This design was run with a modified .lib file in place of the original IHP SG13G2 PDK's. Gate delays, capacitances and power were changed (see the excerpt below), so these are not the results of the original IHP SG13G2. The PDK's .lef, .gds and wire RC files are unchanged.

File: src/rtl/cursor_pkg.sv
// cursor_pkg: shared constants, scan state encoding and address helper for the cursor matrix driver.
package cursor_pkg;
  localparam int ROWS = 4;
  localparam int COLS = 4;
  localparam int ADDR_W = 5;
  localparam int IDX_W = 4;
  localparam int ADDR_MIN = 1;
  localparam int ADDR_MAX = 16;
  typedef enum logic {ST_BLANK, ST_ON} scan_state_t;
  function automatic logic addr_valid(input logic [ADDR_W-1:0] a);
    return a >= ADDR_W'(ADDR_MIN) && a <= ADDR_W'(ADDR_MAX);
  endfunction
endpackage

File: src/rtl/cursor_matrix_drv_if.sv
// cursor_matrix_drv_if: cursor/cell inputs and LED matrix pin outputs of the matrix driver.
interface cursor_matrix_drv_if;
  import cursor_pkg::*;
  logic [ADDR_W-1:0] addr;
  logic [ROWS*COLS-1:0] cell_state;
  logic [ROWS-1:0] row_n;
  logic [COLS-1:0] col;
  logic frame_start;
  logic [1:0] cur_row;
  modport master(output addr, cell_state, input row_n, col, frame_start, cur_row);
  modport slave(input addr, cell_state, output row_n, col, frame_start, cur_row);
endinterface

File: src/rtl/blink_gen.sv
// blink_gen: free-running square wave, level toggles every BLINK_DIV cycles, starts high.
module blink_gen #(
  parameter int BLINK_DIV = 6000000
) (
  input  logic clk_24m,
  input  logic rst_n,
  output logic blink_on
);
  localparam int W = $clog2(BLINK_DIV + 1);
  logic [W-1:0] cnt;
  always_ff @(posedge clk_24m or negedge rst_n) begin
    if (!rst_n) begin
      cnt <= '0;
      blink_on <= 1'b1;
    end else if (cnt == W'(BLINK_DIV - 1)) begin
      cnt <= '0;
      blink_on <= ~blink_on;
    end else begin
      cnt <= cnt + W'(1);
    end
  end
endmodule

File: src/rtl/cursor_matrix_drv.sv
// cursor_matrix_drv: row-scanned 4x4 LED matrix driver with a blinking, frame-latched cursor cell.
module cursor_matrix_drv import cursor_pkg::*; #(
  parameter int SCAN_DIV  = 24000,
  parameter int BLANK_CYC = 240,
  parameter int BLINK_DIV = 6000000
) (
  input logic clk_24m,
  input logic rst_n,
  cursor_matrix_drv_if.slave bus
);
  localparam int CW = $clog2(SCAN_DIV);
  scan_state_t state, state_nx;
  logic [CW-1:0] cnt, cnt_nx;
  logic [1:0] row, row_nx;
  logic [ROWS-1:0] row_n_q, row_n_nx;
  logic [COLS-1:0] col_q, col_nx, cur_mask;
  logic frame_q, frame_tick, cur_vld, blink_on;
  logic [IDX_W-1:0] cur_idx;

  blink_gen #(.BLINK_DIV(BLINK_DIV)) u_blink (.clk_24m(clk_24m), .rst_n(rst_n), .blink_on(blink_on));

  // first cycle of the row-0 slot: cursor is sampled here only, so a frame never tears
  assign frame_tick = cnt == '0 && row == 2'd0;
  assign cur_mask = (cur_vld && cur_idx[3:2] == row && blink_on) ? COLS'(1) << cur_idx[1:0] : '0;

  always_comb begin
    state_nx = state;
    cnt_nx = cnt + CW'(1);
    row_nx = row;
    row_n_nx = row_n_q;
    col_nx = col_q;
    if (state == ST_BLANK && cnt == CW'(BLANK_CYC - 1)) begin
      state_nx = ST_ON;
      row_n_nx = ~(ROWS'(1) << row);
      col_nx = bus.cell_state[{row, 2'b00} +: COLS] ^ cur_mask;
    end else if (state == ST_ON && cnt == CW'(SCAN_DIV - 1)) begin
      state_nx = ST_BLANK;
      cnt_nx = '0;
      row_nx = row + 2'd1;
      row_n_nx = '1;
      col_nx = '0;
    end
  end

  always_ff @(posedge clk_24m or negedge rst_n) begin
    if (!rst_n) begin
      state <= ST_BLANK;
      cnt <= '0;
      row <= '0;
      row_n_q <= '1;
      col_q <= '0;
      frame_q <= 1'b0;
      cur_vld <= 1'b0;
      cur_idx <= '0;
    end else begin
      state <= state_nx;
      cnt <= cnt_nx;
      row <= row_nx;
      row_n_q <= row_n_nx;
      col_q <= col_nx;
      frame_q <= frame_tick;
      if (frame_tick) begin
        cur_vld <= addr_valid(bus.addr);
        cur_idx <= IDX_W'(bus.addr - ADDR_W'(1));
      end
    end
  end

  assign bus.row_n = row_n_q;
  assign bus.col = col_q;
  assign bus.frame_start = frame_q;
  assign bus.cur_row = row;
endmodule
File: src/flat_wrapper.sv
// flat-port wrapper written by rule: the top's interface ports become plain ports
module cursor_matrix_drv_flat import cursor_pkg::*;
#(
  parameter int SCAN_DIV  = 24000,
  parameter int BLANK_CYC = 240,
  parameter int BLINK_DIV = 6000000
)
  (clk_24m, rst_n, bus_addr, bus_cell_state, bus_row_n, bus_col, bus_frame_start, bus_cur_row);
  cursor_matrix_drv_if bus_i ();
  input logic clk_24m;
  input logic rst_n;
  input wire logic [$bits(bus_i.addr)-1:0] bus_addr;
  input wire logic [$bits(bus_i.cell_state)-1:0] bus_cell_state;
  output wire logic [$bits(bus_i.row_n)-1:0] bus_row_n;
  output wire logic [$bits(bus_i.col)-1:0] bus_col;
  output wire logic [$bits(bus_i.frame_start)-1:0] bus_frame_start;
  output wire logic [$bits(bus_i.cur_row)-1:0] bus_cur_row;
  assign bus_i.addr = bus_addr;
  assign bus_i.cell_state = bus_cell_state;
  assign bus_row_n = bus_i.row_n;
  assign bus_col = bus_i.col;
  assign bus_frame_start = bus_i.frame_start;
  assign bus_cur_row = bus_i.cur_row;
  cursor_matrix_drv #(.SCAN_DIV(SCAN_DIV), .BLANK_CYC(BLANK_CYC), .BLINK_DIV(BLINK_DIV)) u_core (.clk_24m(clk_24m), .rst_n(rst_n), .bus(bus_i));
endmodule
File: config.mk
export PLATFORM = ihp-sg13g2
export DESIGN_NAME = cursor_matrix_drv_flat
export DESIGN_NICKNAME = d
export VERILOG_FILES = /design/src/rtl/cursor_pkg.sv /design/src/rtl/cursor_matrix_drv_if.sv /design/src/rtl/blink_gen.sv /design/src/rtl/cursor_matrix_drv.sv /design/src/flat_wrapper.sv
export SDC_FILE = /design/constraint.sdc
export NUM_CORES = 1
export LEC_CHECK = 0
export BUFFER_PORTS_ARGS = -buffer_cell sg13g2_buf_2
export CELL_PAD_IN_SITES_DETAIL_PLACEMENT = 0
export CELL_PAD_IN_SITES_GLOBAL_PLACEMENT = 2
export CORE_MARGIN = 22
export CORE_UTILIZATION = 41
export CTS_BUF_LIST = sg13g2_buf_8
export DETAILED_ROUTE_END_ITERATION = 8
export LIB_FILES = /design/modified/sg13g2_stdcell_typ_1p20V_25C.lib
export PLACE_DENSITY_LB_ADDON = 0.1
export SLEW_MARGIN = 20
export SYNTH_ARGS = -nofsm -noshare
export SYNTH_HDL_FRONTEND = slang
export SYNTH_SLANG_ARGS = --single-unit
File: constraint.sdc
create_clock -name clk_24m -period 1.3 [get_ports clk_24m]
set_input_delay 0.13 -clock clk_24m [delete_from_list [all_inputs] [get_ports clk_24m]]
set_output_delay 0.13 -clock clk_24m [all_outputs]
set_load 0.01 [all_outputs]
File: ihp-sg13g2_excerpts/config.mk
# From ihp-sg13g2/config.mk (excerpt)
# The design's config.mk overrides what is set with ?=.
export DONT_USE_CELLS += \
sg13g2_lgcp_1 \
sg13g2_sighold \
sg13g2_slgcp_1 \
sg13g2_dfrbp_2
export IO_PLACER_V ?= Metal2
export IO_PLACER_H ?= Metal3
export CORE_MARGIN ?= 17.5
export PLACE_DENSITY ?= 0.65
export MIN_ROUTING_LAYER    ?= Metal2
export MAX_ROUTING_LAYER    ?= Metal5
File: ihp-sg13g2_excerpts/tech.lef
# From ihp-sg13g2/lef/sg13g2_tech.lef (excerpt)
LAYER Metal1
  TYPE ROUTING ;
  DIRECTION HORIZONTAL ;
  PITCH 0.42 ;
  WIDTH 0.16 ;
END Metal1
LAYER Metal2
  TYPE ROUTING ;
  DIRECTION VERTICAL ;
  PITCH 0.48 ;
  WIDTH 0.20 ;
END Metal2
LAYER Metal3
  TYPE ROUTING ;
  DIRECTION HORIZONTAL ;
  PITCH 0.42 ;
  WIDTH 0.20 ;
END Metal3
LAYER Metal4
  TYPE ROUTING ;
  DIRECTION VERTICAL ;
  PITCH 0.48 ;
  WIDTH 0.20 ;
END Metal4
LAYER Metal5
  TYPE ROUTING ;
  DIRECTION HORIZONTAL ;
  PITCH 0.42 ;
  WIDTH 0.20 ;
END Metal5
# From ihp-sg13g2/lef/sg13g2_stdcell.lef (excerpt)
SITE CoreSite
  CLASS CORE ;
  SIZE 0.48 BY 3.78 ;
END CoreSite
File: ihp-sg13g2_excerpts/setRC.tcl
# From ihp-sg13g2/setRC.tcl (excerpt)
# Resistance in kohm and capacitance in pF, per um of wire. Final timing uses extracted values instead.
set_layer_rc -layer Metal2 -resistance 2.53519E-03 -capacitance 1.69121E-04
set_layer_rc -layer Metal3 -resistance 1.54329E-03 -capacitance 1.82832E-04
set_layer_rc -layer Metal4 -resistance 6.31424E-04 -capacitance 1.66454E-04
set_layer_rc -layer Metal5 -resistance 6.84051E-04 -capacitance 8.57431E-05
set_wire_rc -signal -resistance 2.07259E-03 -capacitance 1.73072E-04
set_wire_rc -clock -resistance 2.48603E-03 -capacitance 1.44812E-04
File: ihp-sg13g2_excerpts/modified/cells.lib
/* Modified .lib (not the original IHP SG13G2 values) */
/* An excerpt, not the whole library; the values are the modified ones that the flow read. Cells:
   for some kinds of gate, the type with the most total area after synthesis (run 1). Some cells of
   the worst setup path after layout (run 1) are included. Delay tables are given for some arcs of
   that path, cut to the rows and columns near its slews and loads. Further tables are examples,
   with their first few index points only. Everything else is left out. */
/* /design/modified/sg13g2_stdcell_typ_1p20V_25C.lib (modified) */
library (sg13g2_stdcell_typ_1p20V_25C) {
  delay_model : table_lookup;
  capacitive_load_unit (1,pf);
  leakage_power_unit : "1pW";
  time_unit : "1ns";
  voltage_unit : "1V";
  nom_voltage : 1.2;
  power_lut_template (POWER_7x7ds1) {
    variable_1 : input_transition_time;
    variable_2 : total_output_net_capacitance;
  }
  lu_table_template (TIMING_DELAY_7x7ds1) {
    variable_1 : input_net_transition;
    variable_2 : total_output_net_capacitance;
  }
  power_lut_template (passive_POWER_7x1ds1) {
    variable_1 : input_transition_time;
  }
  cell (sg13g2_a21oi_1) {
    area : 9.072;
    cell_leakage_power : 106.464;
    pin (Y) {
      direction : "output";
      function : "!((A1*A2)+B1)";
      timing () {
        related_pin : "A1";
        timing_sense : negative_unate;
        timing_type : combinational;
        cell_fall (TIMING_DELAY_7x7ds1) {
          index_1 ("0.0186, 0.0966");
          index_2 ("0.001, 0.0234, 0.039");
          values ( \
            "0.0296154, 0.100708, 0.148727", \
            "0.0514745, 0.132215, 0.180668" \
          );
        }
      }
    }
    pin (A1) {
      direction : "input";
      capacitance : 0.00220016;
    }
    pin (A2) {
      direction : "input";
      capacitance : 0.00222613;
    }
    pin (B1) {
      direction : "input";
      capacitance : 0.00210115;
    }
  }
  cell (sg13g2_and2_1) {
    area : 9.072;
    cell_leakage_power : 152.747;
    pin (X) {
      direction : "output";
      function : "(A*B)";
      timing () {
        related_pin : "A";
        timing_sense : positive_unate;
        timing_type : combinational;
        cell_rise (TIMING_DELAY_7x7ds1) {
          index_1 ("0.0186, 0.0966, 0.174");
          index_2 ("0.001, 0.0234, 0.039");
          values ( \
            "0.0629826, 0.128328, 0.169846", \
            "0.0935628, 0.159833, 0.201278", \
            "0.11363, 0.180685, 0.222346" \
          );
        }
      }
    }
    pin (A) {
      direction : "input";
      capacitance : 0.00221203;
    }
    pin (B) {
      direction : "input";
      capacitance : 0.00220642;
    }
  }
  cell (sg13g2_buf_1) {
    area : 7.2576;
    cell_leakage_power : 76.1187;
    pin (X) {
      direction : "output";
      function : "A";
      timing () {
        related_pin : "A";
        timing_sense : positive_unate;
        timing_type : combinational;
        cell_fall (TIMING_DELAY_7x7ds1) {
          index_1 ("0.0186, 0.0966, 0.174");
          index_2 ("0.001, 0.0234");
          values ( \
            "0.0505904, 0.103575", \
            "0.082062, 0.136451", \
            "0.101204, 0.156925" \
          );
        }
      }
    }
    pin (A) {
      direction : "input";
      capacitance : 0.00203705;
    }
  }
  cell (sg13g2_dfrbpq_1) {
    area : 48.9888;
    cell_leakage_power : 500.306;
    pin (Q) {
      direction : "output";
      function : "IQ";
      timing () {
        related_pin : "CLK";
        timing_sense : non_unate;
        timing_type : rising_edge;
        cell_rise (TIMING_DELAY_7x7ds1) {
          index_1 ("0.0186, 0.0966");
          index_2 ("0.0234, 0.039");
          values ( \
            "0.234849, 0.280764", \
            "0.275284, 0.321322" \
          );
        }
      }
    }
    pin (CLK) {
      direction : "input";
      capacitance : 0.00288047;
      internal_power () {
        rise_power (passive_POWER_7x1ds1) {
          index_1 ("0.0186, 0.0966, 0.174");
          values ( \
            "0.0141399, 0.0136454, 0.0136792" \
          );
        }
      }
    }
    pin (D) {
      direction : "input";
      capacitance : 0.0014764;
    }
    pin (RESET_B) {
      direction : "input";
      capacitance : 0.00529013;
    }
    ff (IQ,IQN) {
      clear : "RESET_B'";
      clocked_on : "CLK";
      next_state : "D";
    }
  }
  cell (sg13g2_inv_1) {
    area : 5.4432;
    cell_leakage_power : 51.0326;
    pin (Y) {
      direction : "output";
      function : "!(A)";
      timing () {
        related_pin : "A";
        timing_sense : negative_unate;
        timing_type : combinational;
        cell_rise (TIMING_DELAY_7x7ds1) {
          index_1 ("0.0186, 0.0966");
          index_2 ("0.001, 0.0234");
          values ( \
            "0.0195365, 0.0806521", \
            "0.0378417, 0.12101" \
          );
        }
      }
    }
    pin (A) {
      direction : "input";
      capacitance : 0.00206456;
    }
  }
  cell (sg13g2_mux2_1) {
    area : 18.144;
    cell_leakage_power : 238.949;
    pin (X) {
      direction : "output";
      function : "(!S*A0)+(S*A1)";
      timing () {
        related_pin : "A0";
        timing_sense : positive_unate;
        timing_type : combinational;
        cell_rise (TIMING_DELAY_7x7ds1) {
          index_1 ("0.0186, 0.0966, 0.174");
          index_2 ("0.001, 0.0234");
          values ( \
            "0.0489904, 0.092782", \
            "0.0710123, 0.11501", \
            "0.0859981, 0.13055" \
          );
        }
      }
      internal_power () {
        related_pin : "S";
        rise_power (POWER_7x7ds1) {
          index_1 ("0.0186, 0.0966, 0.174");
          index_2 ("0.001, 0.0234, 0.039");
          values ( \
            "0.00835063, 0.00870078, 0.00872608", \
            "0.0082666, 0.00859899, 0.00865272", \
            "0.00823789, 0.00850515, 0.00856182" \
          );
        }
      }
    }
    pin (A0) {
      direction : "input";
      capacitance : 0.002002;
    }
    pin (A1) {
      direction : "input";
      capacitance : 0.00207692;
    }
    pin (S) {
      direction : "input";
      capacitance : 0.00363622;
    }
  }
  cell (sg13g2_nand4_1) {
    area : 10.8864;
    cell_leakage_power : 49.4488;
    pin (Y) {
      direction : "output";
      function : "!(A*B*C*D)";
      timing () {
        related_pin : "B";
        timing_sense : negative_unate;
        timing_type : combinational;
        cell_fall (TIMING_DELAY_7x7ds1) {
          index_1 ("0.0966, 0.174, 0.3294");
          index_2 ("0.001, 0.0234, 0.039");
          values ( \
            "0.100989, 0.292474, 0.420325", \
            "0.120157, 0.324059, 0.45285", \
            "0.147855, 0.381501, 0.515668" \
          );
        }
      }
    }
    pin (A) {
      direction : "input";
      capacitance : 0.00295716;
    }
    pin (B) {
      direction : "input";
      capacitance : 0.00310065;
    }
    pin (C) {
      direction : "input";
      capacitance : 0.00311994;
    }
    pin (D) {
      direction : "input";
      capacitance : 0.00308932;
    }
  }
  cell (sg13g2_nor4_1) {
    area : 10.8864;
    cell_leakage_power : 56.8642;
    pin (Y) {
      direction : "output";
      function : "!(A+B+C+D)";
      timing () {
        related_pin : "A";
        timing_sense : negative_unate;
        timing_type : combinational;
        cell_rise (TIMING_DELAY_7x7ds1) {
          index_1 ("0.0186, 0.0966");
          index_2 ("0.001, 0.0234, 0.039");
          values ( \
            "0.0660459, 0.218083, 0.322603", \
            "0.0804618, 0.232944, 0.337728" \
          );
        }
      }
    }
    pin (A) {
      direction : "input";
      capacitance : 0.0022998;
    }
    pin (B) {
      direction : "input";
      capacitance : 0.00231231;
    }
    pin (C) {
      direction : "input";
      capacitance : 0.00228869;
    }
    pin (D) {
      direction : "input";
      capacitance : 0.00218109;
    }
  }
  cell (sg13g2_o21ai_1) {
    area : 9.072;
    cell_leakage_power : 78.5168;
    pin (Y) {
      direction : "output";
      function : "!((A1+A2)*B1)";
      timing () {
        related_pin : "A2";
        timing_sense : negative_unate;
        timing_type : combinational;
        cell_rise (TIMING_DELAY_7x7ds1) {
          index_1 ("0.0186, 0.0966");
          index_2 ("0.001, 0.0234");
          values ( \
            "0.0421083, 0.155782", \
            "0.0632861, 0.181434" \
          );
        }
      }
    }
    pin (A1) {
      direction : "input";
      capacitance : 0.00269724;
    }
    pin (A2) {
      direction : "input";
      capacitance : 0.00267248;
    }
    pin (B1) {
      direction : "input";
      capacitance : 0.0025677;
    }
  }
  cell (sg13g2_or3_1) {
    area : 12.7008;
    cell_leakage_power : 136.554;
    pin (X) {
      direction : "output";
      function : "(A+B+C)";
    }
    pin (A) {
      direction : "input";
      capacitance : 0.0022051;
    }
    pin (B) {
      direction : "input";
      capacitance : 0.00214849;
    }
    pin (C) {
      direction : "input";
      capacitance : 0.00204262;
    }
  }
  cell (sg13g2_or4_1) {
    area : 14.5152;
    pin (X) {
      direction : "output";
      function : "(A+B+C+D)";
      timing () {
        related_pin : "B";
        timing_sense : positive_unate;
        timing_type : combinational;
        cell_fall (TIMING_DELAY_7x7ds1) {
          index_1 ("0.0966, 0.174, 0.3294");
          index_2 ("0.0234, 0.039");
          values ( \
            "0.306739, 0.349813", \
            "0.327971, 0.37129", \
            "0.362993, 0.406986" \
          );
        }
      }
    }
    pin (A) {
      direction : "input";
      capacitance : 0.00219967;
    }
    pin (B) {
      direction : "input";
      capacitance : 0.00212258;
    }
    pin (C) {
      direction : "input";
      capacitance : 0.00209473;
    }
    pin (D) {
      direction : "input";
      capacitance : 0.00202495;
    }
  }
  cell (sg13g2_xnor2_1) {
    area : 14.5152;
    cell_leakage_power : 111.017;
    pin (Y) {
      direction : "output";
      function : "!(A^B)";
      timing () {
        related_pin : "A";
        timing_sense : non_unate;
        timing_type : combinational;
        cell_rise (TIMING_DELAY_7x7ds1) {
          index_1 ("0.0186, 0.0966, 0.174");
          index_2 ("0.001, 0.0234");
          values ( \
            "0.0375333, 0.128626", \
            "0.0565371, 0.150822", \
            "0.0683426, 0.169993" \
          );
        }
      }
      internal_power () {
        related_pin : "B";
        rise_power (POWER_7x7ds1) {
          index_1 ("0.0186, 0.0966");
          index_2 ("0.001, 0.0234, 0.039");
          values ( \
            "0.0120115, 0.0119616, 0.0116891", \
            "0.0115024, 0.0117404, 0.0116826" \
          );
        }
      }
    }
    pin (A) {
      direction : "input";
      capacitance : 0.00590288;
    }
    pin (B) {
      direction : "input";
      capacitance : 0.00534273;
    }
  }
}
The following results are with the modified .lib, not the original.
### Use of the excerpt's cells after synthesis (run 1)

Instances and area
* dfrbpq_1: number 56, total area 2743.4 um^2
* xnor2_1: number 30, total area 435.5 um^2
* mux2_1: number 14, total area 254.0 um^2
* nand4_1: number 19, total area 206.8 um^2
* nor4_1: number 13, total area 141.5 um^2
* a21oi_1: number 15, total area 136.1 um^2
* inv_1: number 20, total area 108.9 um^2
* o21ai_1: number 12, total area 108.9 um^2
* and2_1: number 7, total area 63.5 um^2
* or3_1: number 4, total area 50.8 um^2
* buf_1: number 6, total area 43.5 um^2
* or4_1: number 1, total area 14.5 um^2
* other types (15): number 85, total area 934.4 um^2
* all cells: number 282, total area 5241.8 um^2

### Cell delays on the worst setup path of the routed design (run 1)

Extracted parasitics: loads include the wires, and delays are computed at the effective capacitance, not at the whole load.

* kind: register to register
* launch clock arrival: 0.1597 ns

Arc by arc
* dfrbpq_1: arc CLK -> Q, transitions rise -> rise, wire delay to the input 0.0000 ns, slew at the input 0.0289 ns, fanout 5, output load 0.0247 pF, cell delay 0.2438 ns, output arrival 0.4035 ns
* nand4_1: arc B -> Y, transitions rise -> fall, wire delay to the input 0.0003 ns, slew at the input 0.1124 ns, fanout 3, output load 0.0114 pF, cell delay 0.1947 ns, output arrival 0.5985 ns
* or4_1: arc B -> X, transitions fall -> fall, wire delay to the input 0.0001 ns, slew at the input 0.1697 ns, fanout 7, output load 0.0245 pF, cell delay 0.3297 ns, output arrival 0.9282 ns
* buf_1: arc A -> X, transitions fall -> fall, wire delay to the input 0.0004 ns, slew at the input 0.1118 ns, fanout 4, output load 0.0188 pF, cell delay 0.1293 ns, output arrival 1.0579 ns
* o21ai_1: arc A2 -> Y, transitions fall -> rise, wire delay to the input 0.0002 ns, slew at the input 0.0651 ns, fanout 1, output load 0.0053 pF, cell delay 0.0770 ns, output arrival 1.1351 ns
* a21oi_1: arc A1 -> Y, transitions rise -> fall, wire delay to the input 0.0001 ns, slew at the input 0.0660 ns, fanout 1, output load 0.0025 pF, cell delay 0.0481 ns, output arrival 1.1832 ns

* data arrival time: 1.1832 ns
* required time: 1.3388 ns
* slack: 0.1556 ns

The following results are with the modified .lib, not the original.
==> results.toml, run 1 <==
[timing]
drv_slew = 0
worst_pin_slew_ns = 0.2259
rsz0062_at_grt = "false"
timing.final.crit_period_ns = 1.144
finClkSkew_ns = 0.002777
relSlewSlack = 0.9099
max_freq_mhz = 873.8
drv_fanout = 0
setup_violations = 0
period_share = 0.8803
hold_violations = 0
finalSetupTns_ns = 0

[die]
die_height_um = 157.1
initial_core_util = 0.4239
coreArea_um2 = 12370
num_tap_cells = 0
die-area_um2 = 24670
rows = 29
die_w_um = 157.1
io_pins = 34

[critical_path]
reg2reg_to = "u_core.u_blink.cnt[16]$_DFF_PN0_"
reg2reg_depth = 5
path_max_fanout = 7
crit_type = "flip-flop to flip-flop"
r2r-start = "u_core.u_blink.cnt[9]$_DFF_PN0_"
ff2ff_setup_slack_ns = 0.16
worstPathArrival_ns = 1.18
end_kind = "flip-flop"
crit_start = "u_core.u_blink.cnt[9]$_DFF_PN0_"
critPathLaunchType = "flip-flop"
required_ns = 1.34

[yosys]
yosys.area.top_type = "dfrbpq_1"
ys_seq_area_frac = 0.5234
syn_avg_cell_area_um2 = 18.59
syn_nets = 305
synth_top_area_share = 0.5234
synth_simple_gate_area_frac = 0.2063
synthXorXnorAreaFrac = 0.1052
synth_mux_area_frac = 0.07754
synth_compound_area_frac = 0.05400
ys_ff_latch = 56
synth.distinct_cells = 27
synth_comb_area_leader = "simple AND/OR/NAND/NOR gates"
synth_area_um2 = 5242
syn_inst = 282
synth_area_leaders = "dfrbpq_1 (52%), xnor2_1 (8.3%), mux2_1 (4.8%)"
synth-warning-count = 1

[layout]
fillers = 718
areaGrowthSynthToFinish_pct = 12.53
drive_gt1_frac = 0.1424
antenna_cells = 0
seq_area_um2 = 2743
multi_input_area_um2 = 2322
nNetsFinal = 369

[cts]
hold_buffers = 0
cts_max_level = 3
cts_setup_buffers = 0
cts_sinks = 56
clockBufferDepth = 2
clock_latency_ns = 0.16
cts_tree = "done"
cts_made_buffers = 9
cts_resized = 0
cts_root_buffer = "buf_8"
path_clk_slew_ns = 0.03

[status]
status = "finished clean"

[min_path]
hold_end = "u_core.cur_vld$_DFFE_PN0P_"
hold_depth = 3
worst_hold_path_type = "input pin to flip-flop"
worstHoldStart = "bus_addr[4]"

[job]
maxCapViolations = 0

[global_routing]
grt_max_degree = 9
grt_pass1_vias = 2307
grt_antenna_before_repair = 0
grt_use_total = 0.05227
gr-total-overflow = 0
grt_pass1_wl_mm = 14.25

[route]
ant_nets = 0
first_pass_iters = 4
drt_iter0_markers = 55
wl_per_cell_um = 25.49
wl_mm = 8.770
routed_via_density = 6.270
drcViolationCount = 0
vias = 2157

[power_and_ir_drop]
power.leakage_nw = 462.2
p_per_area_nw_per_um2 = 660.7
fin_total_pwr_w = 0.003897
vdd_drop_max_mv = 17.38

[place]
portBuffers = 33
gp_congestion = 0.5532
dp_hpwl_mm = 6.811
==> cells in the final DEF (no fill, tap or decap), types with 14 or more instances in the layout <==
cell type / synthesis / layout
nor2_1: 15 / 15
buf_2: 1 / 38
mux2_1: 14 / 14
xnor2_1: 30 / 30
nand2_1: 16 / 16
nand4_1: 19 / 19
inv_1: 20 / 20
a21oi_1: 15 / 15
buf_1: 6 / 23
dfrbpq_1: 56 / 56
==> sequential cells by signal, indices dropped and copies added, names as in the netlist <==
name / flops
u_core.cur_vld: 1
u_core.u_blink.blink_on: 1
u_core.bus.row_n: 4
u_core.bus.cur_row: 2
u_core.cur_idx: 4
u_core.bus.frame_start: 1
u_core.bus.col: 4
u_core.u_blink.cnt: 23
u_core.state: 1
u_core.cnt: 15
==> cell families (layout without fill, tap and decap cells) <==
| logic type | Yosys count | after routing |
|---|---|---|
| XOR/XNOR | 38 | 38 |
| AO/OA/AOI/OAI | 30 | 30 |
| flip-flops | 56 | 56 |
| AND/OR/NAND/NOR | 112 | 112 |
| buffers and inverters | 28 | 90 |
| multiplexers | 18 | 18 |
==> routing by layer <==
metal   vias up  global-route usage  routed length, um
Metal1     1173                   -                  -
Metal2      969              0.1291               4461
Metal3       15             0.08514               4229
Metal4        0                   0                 79
Metal5        -                   0                  0
==> cell usage after synthesis <==
| library cell | number |
|---|---|
| mux4_1 | 4 |
| and3_1 | 2 |
| or4_1 | 1 |
| or3_1 | 4 |
| xnor2_1 | 30 |
| and4_1 | 2 |
| buf_2 | 1 |
| nand2b_1 | 2 |
| a21o_1 | 3 |
| nor4_1 | 13 |
| mux2_1 | 14 |
| xor2_1 | 8 |
| buf_1 | 6 |
| buf_4 | 1 |
| nor2b_1 | 7 |
| a21oi_1 | 15 |
| nor2_1 | 15 |
| inv_1 | 20 |
| nand2_1 | 16 |
| nand4_1 | 19 |
| and2_1 | 7 |
| or2_1 | 3 |
| nor4_2 | 2 |
| dfrbpq_1 | 56 |
| nor3_1 | 6 |
| nand3_1 | 13 |
| o21ai_1 | 12 |
==> power by group <==
part	switching [W]	internal (W)	total (W)
Combinational	0.0000443	0.0000464	0.0000907
Sequential	0.00000539	0.00296	0.00297
Clock	0.000388	0.000449	0.000837
Total	0.000437	0.00346	0.00390
==> stage by stage <==
step / area, um^2 / setup slack [ns] / hold WS, ns / cells / utilization
after detailed placement: 5686 / 0.1709 / 0.2608 / 335 / 0.4599
after floorplan: 5242 / 0.2526 / 0.2328 / 282 / -
after CTS: 5899 / 0.1679 / 0.1492 / 344 / 0.4770
after global placement: 5686 / 0.1924 / 0.2647 / 335 / 0.4599
final: 5899 / 0.1556 / 0.1603 / 344 / 0.4770
after global routing: 5899 / 0.05456 / 0.1568 / 344 / 0.4770
==> critical path, stage by stage, from the launching register on <==
cell	delay, ns
dfrbpq_1	0.24
nand4_1	0.19
or4_1	0.33
buf_1	0.13
o21ai_1	0.08
a21oi_1	0.05
==> cell type report <==
| type | instances | share of cell area |
|---|---|---|
| Clock buffer | 9 | 0.03599 |
| Sequential cell | 56 | 0.4651 |
| Inverter | 20 | 0.01846 |
| Timing Repair Buffer | 61 | 0.08674 |
| Multi-Input combinational cell | 198 | 0.3937 |
==> worst max-delay path by stage <==
stage	endpoint	slack, ns	cells past startpoint
floorplan	u_core.u_blink.cnt[22]$_DFF_PN0_	0.25	5
global placement	u_core.u_blink.cnt[20]$_DFF_PN0_	0.19	5
detailed placement	u_core.u_blink.cnt[16]$_DFF_PN0_	0.17	5
CTS	u_core.u_blink.cnt[16]$_DFF_PN0_	0.17	5
global route	u_core.u_blink.cnt[16]$_DFF_PN0_	0.05	5
finish	u_core.u_blink.cnt[16]$_DFF_PN0_	0.16	5
(Power assumes the default switching activity.)
==> run 2, diff against run 1 <==
CAP_MARGIN = 10   (was default)
CORE_UTILIZATION = 37   (was 41)
clock period = 1 ns   (was 1.3 ns; I/O delays follow)
The following results are with the modified .lib, not the original.
==> results.toml, run 2 (same netlist as run 1, synthesis figures left out) <==
[cts]
path_clk_slew_ns = 0.03
cts_max_level = 3
clock_latency_ns = 0.17
cts_root_buffer = "buf_8"
cts_tree = "done"
cts_made_buffers = 9
cts_sinks = 56
hold_buffers = 0
clockBufferDepth = 2

[critical_path]
r2r-start = "u_core.u_blink.cnt[11]$_DFF_PN0_"
critPathLaunchType = "flip-flop"
reg2reg_to = "u_core.u_blink.cnt[17]$_DFF_PN0_"
worstPathArrival_ns = 1.05
ff2ff_setup_slack_ns = -0.004
reg2reg_depth = 5
crit_start = "u_core.u_blink.cnt[11]$_DFF_PN0_"
crit_type = "flip-flop to flip-flop"
critPathCapture = "u_core.u_blink.cnt[17]$_DFF_PN0_"
end_kind = "flip-flop"
required_ns = 1.04
path_max_fanout = 6

[route]
vias = 2299
metal2Wirelength_mm = 5.262
first_pass_iters = 4
drt_iter0_markers = 95
drcViolationCount = 0
ant_nets = 0
wl_mm = 9.564
wl_per_cell_um = 24.15
routed_via_density = 5.806
routed-wl-metal4_um = 73
metal3_wirelength_mm = 4.229

[layout]
finalNonFillerCells = 396
drive_gt1_frac = 0.1995
fillers = 843
largest_reg_flops = 23
nNetsFinal = 414
regMostFlops = "u_core.u_blink.cnt"
areaGrowthSynthToFinish_pct = 24.30
antenna_cells = 0
reg_top3 = "u_core.u_blink.cnt (23), u_core.cnt (15)"
layout_common_cells = "buf_1 (54), dfrbpq_1 (51), buf_2 (40), xnor2_1 (30), inv_1 (27)"
mostFrequentLayoutCell = "buf_1"

[timing]
finClkSkew_ns = 0.003380
hold_violations = 0
drv_fanout = 0
finalSetupTns_ns = -0.003659
timing.final.crit_period_ns = 1.004
hold_ws_ns = 0.1255
relSlewSlack = 0.9233
worst_pin_slew_ns = 0.1923
setup_violations = 1
period_share = 1.004
drv_slew = 0
worst_slack_ns = -0.003659
max_freq_mhz = 996.4
rsz0062_at_grt = "true"

[global_routing]
grt_max_degree = 9
grt_pass1_vias = 2530
grt_antenna_before_repair = 0
gr-total-overflow = 0
grt_pass1_wl_mm = 15.39
grt_use_total = 0.05158

[die]
io_pins = 34
die_w_um = 163.0
num_tap_cells = 0
die_height_um = 163.0
initial_core_util = 0.3773
coreArea_um2 = 13890
rows = 31
die-area_um2 = 26580

[status]
status = "finished with violations"
failed_checks = "setup timing"

[job]
maxCapViolations = 0

[power_and_ir_drop]
vdd_drop_max_mv = 5.730
power.leakage_nw = 523.8
p_per_area_nw_per_um2 = 791.8

[place]
dp_cells = 371
portBuffers = 33
gp_congestion = 0.5011
dp_hpwl_mm = 7.408

[min_path]
worst_hold_path_type = "input pin to flip-flop"
[run 2: changes by cell type in the layout (fill, tap and decap cells not counted), sizes merged]
cell  change
inv       +7
buf      +45
[run 2: worst min path at each step]
stage	from	endpoint	slack, ns	depth (start not counted)
after floorplan	rst_n	u_core.bus.col[0]$_DFFE_PN0P_	0.20	0
after global placement	u_core.u_blink.blink_on$_DFFE_PN1P_	u_core.u_blink.blink_on$_DFFE_PN1P_	0.26	1
after detailed placement	u_core.u_blink.blink_on$_DFFE_PN1P_	u_core.u_blink.blink_on$_DFFE_PN1P_	0.27	1
after CTS	bus_addr[0]	u_core.cur_idx[0]$_DFFE_PN0P_	0.11	3
after global routing	bus_addr[0]	u_core.cur_idx[0]$_DFFE_PN0P_	0.11	3
final	bus_addr[0]	u_core.cur_idx[0]$_DFFE_PN0P_	0.13	3
[run 2: metrics by stage]
| step | util | setup slack (ns) | power (W) | area (um^2) |
|---|---|---|---|---|
| finish | 0.4690 | -0.003659 | 0.005159 | 6516 |
| global route | 0.4690 | -0.04648 | 0.005288 | 6516 |
| CTS | 0.4555 | -0.005963 | 0.005194 | 6329 |
| detailed placement | 0.4353 | -0.03811 | 0.004029 | 6047 |
| global placement | 0.4353 | -0.02192 | 0.004027 | 6047 |
| floorplan | - | -0.0005955 | 0.003945 | 5258 |
[run 2: cell type report]
cell class                      count  area, um^2  share of cell area
Timing Repair Buffer              106        1002              0.1537
Clock buffer                        9       212.3             0.03258
Inverter                           20       108.9             0.01671
Multi-Input combinational cell    198        2402              0.3687
Sequential cell                    56        2752              0.4224
Clock inverter                      7       38.10            0.005848
[run 2: power by group]
part	switching [W]	internal, W
clock network	0.000565	0.000603
logic	0.0000592	0.0000702
registers	0.00000625	0.00386
[run 2: what timing repair did]
item / CTS / global route
setup buffers: 3 / 6
resized for setup: 1 / 22
pin swaps: 2 / 12
endpoints found under the setup margin: 8 / 31
[run 2: critical path, stage by stage (launching register included)]
cell	delay (ns)
dfrbpq_1	0.19
nand4_1	0.16
or4_1	0.26
buf_8	0.09
or3_1	0.14
a21oi_1	0.04
[run 2: metal layers]
metal | track usage | part of all wire | vias up
Metal1 | - | - | 1269
Metal2 | 0.1273 | 0.55 | 1008
Metal3 | 0.08400 | 0.44 | 22
Metal4 | 0 | 0.0076 | 0
Metal5 | 0 | 0 | -
==> run 3, diff against run 2 <==
PLACE_DENSITY = 0.79   (was default)
PLACE_DENSITY_LB_ADDON = default   (was 0.1)
The following results are with the modified .lib, not the original.
==> results.toml, run 3 (same netlist as run 1, synthesis figures left out) <==
[cts]
cts_max_level = 3
cts_made_buffers = 9
cts_sinks = 56
clock_latency_ns = 0.17
cts_root_buffer = "buf_8"
path_clk_slew_ns = 0.03
cts_tree = "done"
clockBufferDepth = 2

[timing]
max_freq_mhz = 1015
timing.final.crit_period_ns = 0.9854
worst_pin_slew_ns = 0.2165
finClkSkew_ns = 0.004562
finalSetupTns_ns = 0
period_share = 0.9854
hold_violations = 0
drv_slew = 0
setup_violations = 0
drv_fanout = 0
hold_ws_ns = 0.1295
rsz0062_at_grt = "true"
relSlewSlack = 0.9137

[power_and_ir_drop]
power.leakage_nw = 526.6
vdd_drop_max_mv = 7.906
seq_power_share = 0.753
p_sw_w = 0.0006060
internal_power_w = 0.004522
p_sw_frac = 0.1182
p_clk_frac = 0.224
combPwrFrac = 0.023
fin_total_pwr_w = 0.005128
p_per_area_nw_per_um2 = 788.6

[die]
rows = 31
initial_core_util = 0.3773
io_pins = 34
die_height_um = 163.0
num_tap_cells = 0
die_w_um = 163.0
coreArea_um2 = 13890
die-area_um2 = 26580

[place]
postPlaceCellArea_um2 = 6018
gp_congestion = 0.5124
dp_hpwl_mm = 7.216
portBuffers = 33

[critical_path]
end_kind = "flip-flop"
required_ns = 1.04
crit_type = "flip-flop to flip-flop"
worstPathArrival_ns = 1.03
critPathLaunchType = "flip-flop"
path_max_fanout = 7

[route]
wl_mm = 9.378
drcViolationCount = 0
routed_via_density = 5.825
vias = 2330
first_pass_iters = 4
drt_iter0_markers = 71
ant_nets = 0
wl_per_cell_um = 23.45

[layout]
regMostFlops = "u_core.u_blink.cnt"
areaGrowthSynthToFinish_pct = 24.06
mostFrequentLayoutCell = "buf_1"
layout_common_cells = "buf_1 (57), dfrbpq_1 (48), buf_2 (44), xnor2_1 (30), inv_1 (27)"
largest_reg_flops = 23
final_area_um2 = 6503
reg_top3 = "u_core.u_blink.cnt (23), u_core.cnt (15)"
antenna_cells = 0
fillers = 829
nNetsFinal = 418
drive_gt1_frac = 0.2025

[global_routing]
grt_max_degree = 9
gr-total-overflow = 0
grt_use_total = 0.05030
grt_pass1_wl_mm = 15.24
grt_antenna_before_repair = 0
grt_pass1_vias = 2482

[job]
maxCapViolations = 0

[status]
status = "finished clean"

[min_path]
worst_hold_path_type = "input pin to flip-flop"
-- run 3: layout make-up --
class,instances,area (um^2),area share
Timing Repair Buffer,110,1007,0.1549
Multi-Input combinational cell,198,2379,0.3658
Clock inverter,7,38.10,0.005859
Clock buffer,9,212.3,0.03265
Sequential cell,56,2758,0.4241
Inverter,20,108.9,0.01674
-- run 3: worst paths after layout --
check | start | to | slack (ns) | depth (start not counted)
max reg2reg | u_core.u_blink.cnt[1]$_DFF_PN0_ | u_core.u_blink.cnt[22]$_DFF_PN0_ | 0.01 | 5
min in group asynchronous | rst_n | u_core.u_blink.cnt[22]$_DFF_PN0_ | 0.18 | 1
max | u_core.u_blink.cnt[1]$_DFF_PN0_ | u_core.u_blink.cnt[22]$_DFF_PN0_ | 0.01 | 5
min reg2reg | u_core.cur_vld$_DFFE_PN0P_ | u_core.cur_vld$_DFFE_PN0P_ | 0.28 | 1
max in group asynchronous | rst_n | u_core.cnt[13]$_DFF_PN0_ | 0.49 | 3
min | bus_addr[4] | u_core.cur_vld$_DFFE_PN0P_ | 0.13 | 3
-- run 3: critical path, stage by stage (launching register included) --
cell and delay [ns]:
dfrbpq_2 0.20, nand4_1 0.17, or4_1 0.22, buf_8 0.09
or3_1 0.14, a21oi_2 0.04
-- run 3: power groups by stage --
stage / Combinational (W) / Clock, W / Sequential [W]
3_3_place_gp: 0.000117 / 0 / 0.00390
2_1_floorplan: 0.0000466 / 0 / 0.00390
5_1_grt: 0.000131 / 0.00126 / 0.00386
6_report: 0.000119 / 0.00115 / 0.00386
3_5_place_dp: 0.000120 / 0 / 0.00390
4_1_cts: 0.000120 / 0.00117 / 0.00386
-- run 3: layer usage --
layer | part of all wire | GRT usage | wire length (um) | vias to the layer above
Metal1 | - | - | - | 1274
Metal2 | 0.55 | 0.1265 | 5198 | 1039
Metal3 | 0.44 | 0.08015 | 4108 | 17
Metal4 | 0.0076 | 0 | 71 | 0
Metal5 | 0 | 0 | 0 | -
-- run 3: metrics by stage --
stage               cells  utilization  setup WS (ns)
global route          400       0.4681       -0.05889
detailed placement    372       0.4332       -0.02316
floorplan             282            -     -0.0005955
CTS                   391       0.4549       0.004198
global placement      372       0.4332     -0.0001843
finish                400       0.4681        0.01461
-- run 3: timing repair --
item                                    in CTS  in global routing
gates resized for setup                      3                 23
pin swaps                                    3                 12
hold endpoints to repair                     0                  0
setup buffers                                3                  9
endpoints found under the setup margin       8                 29
hold buffers                                 0                  0
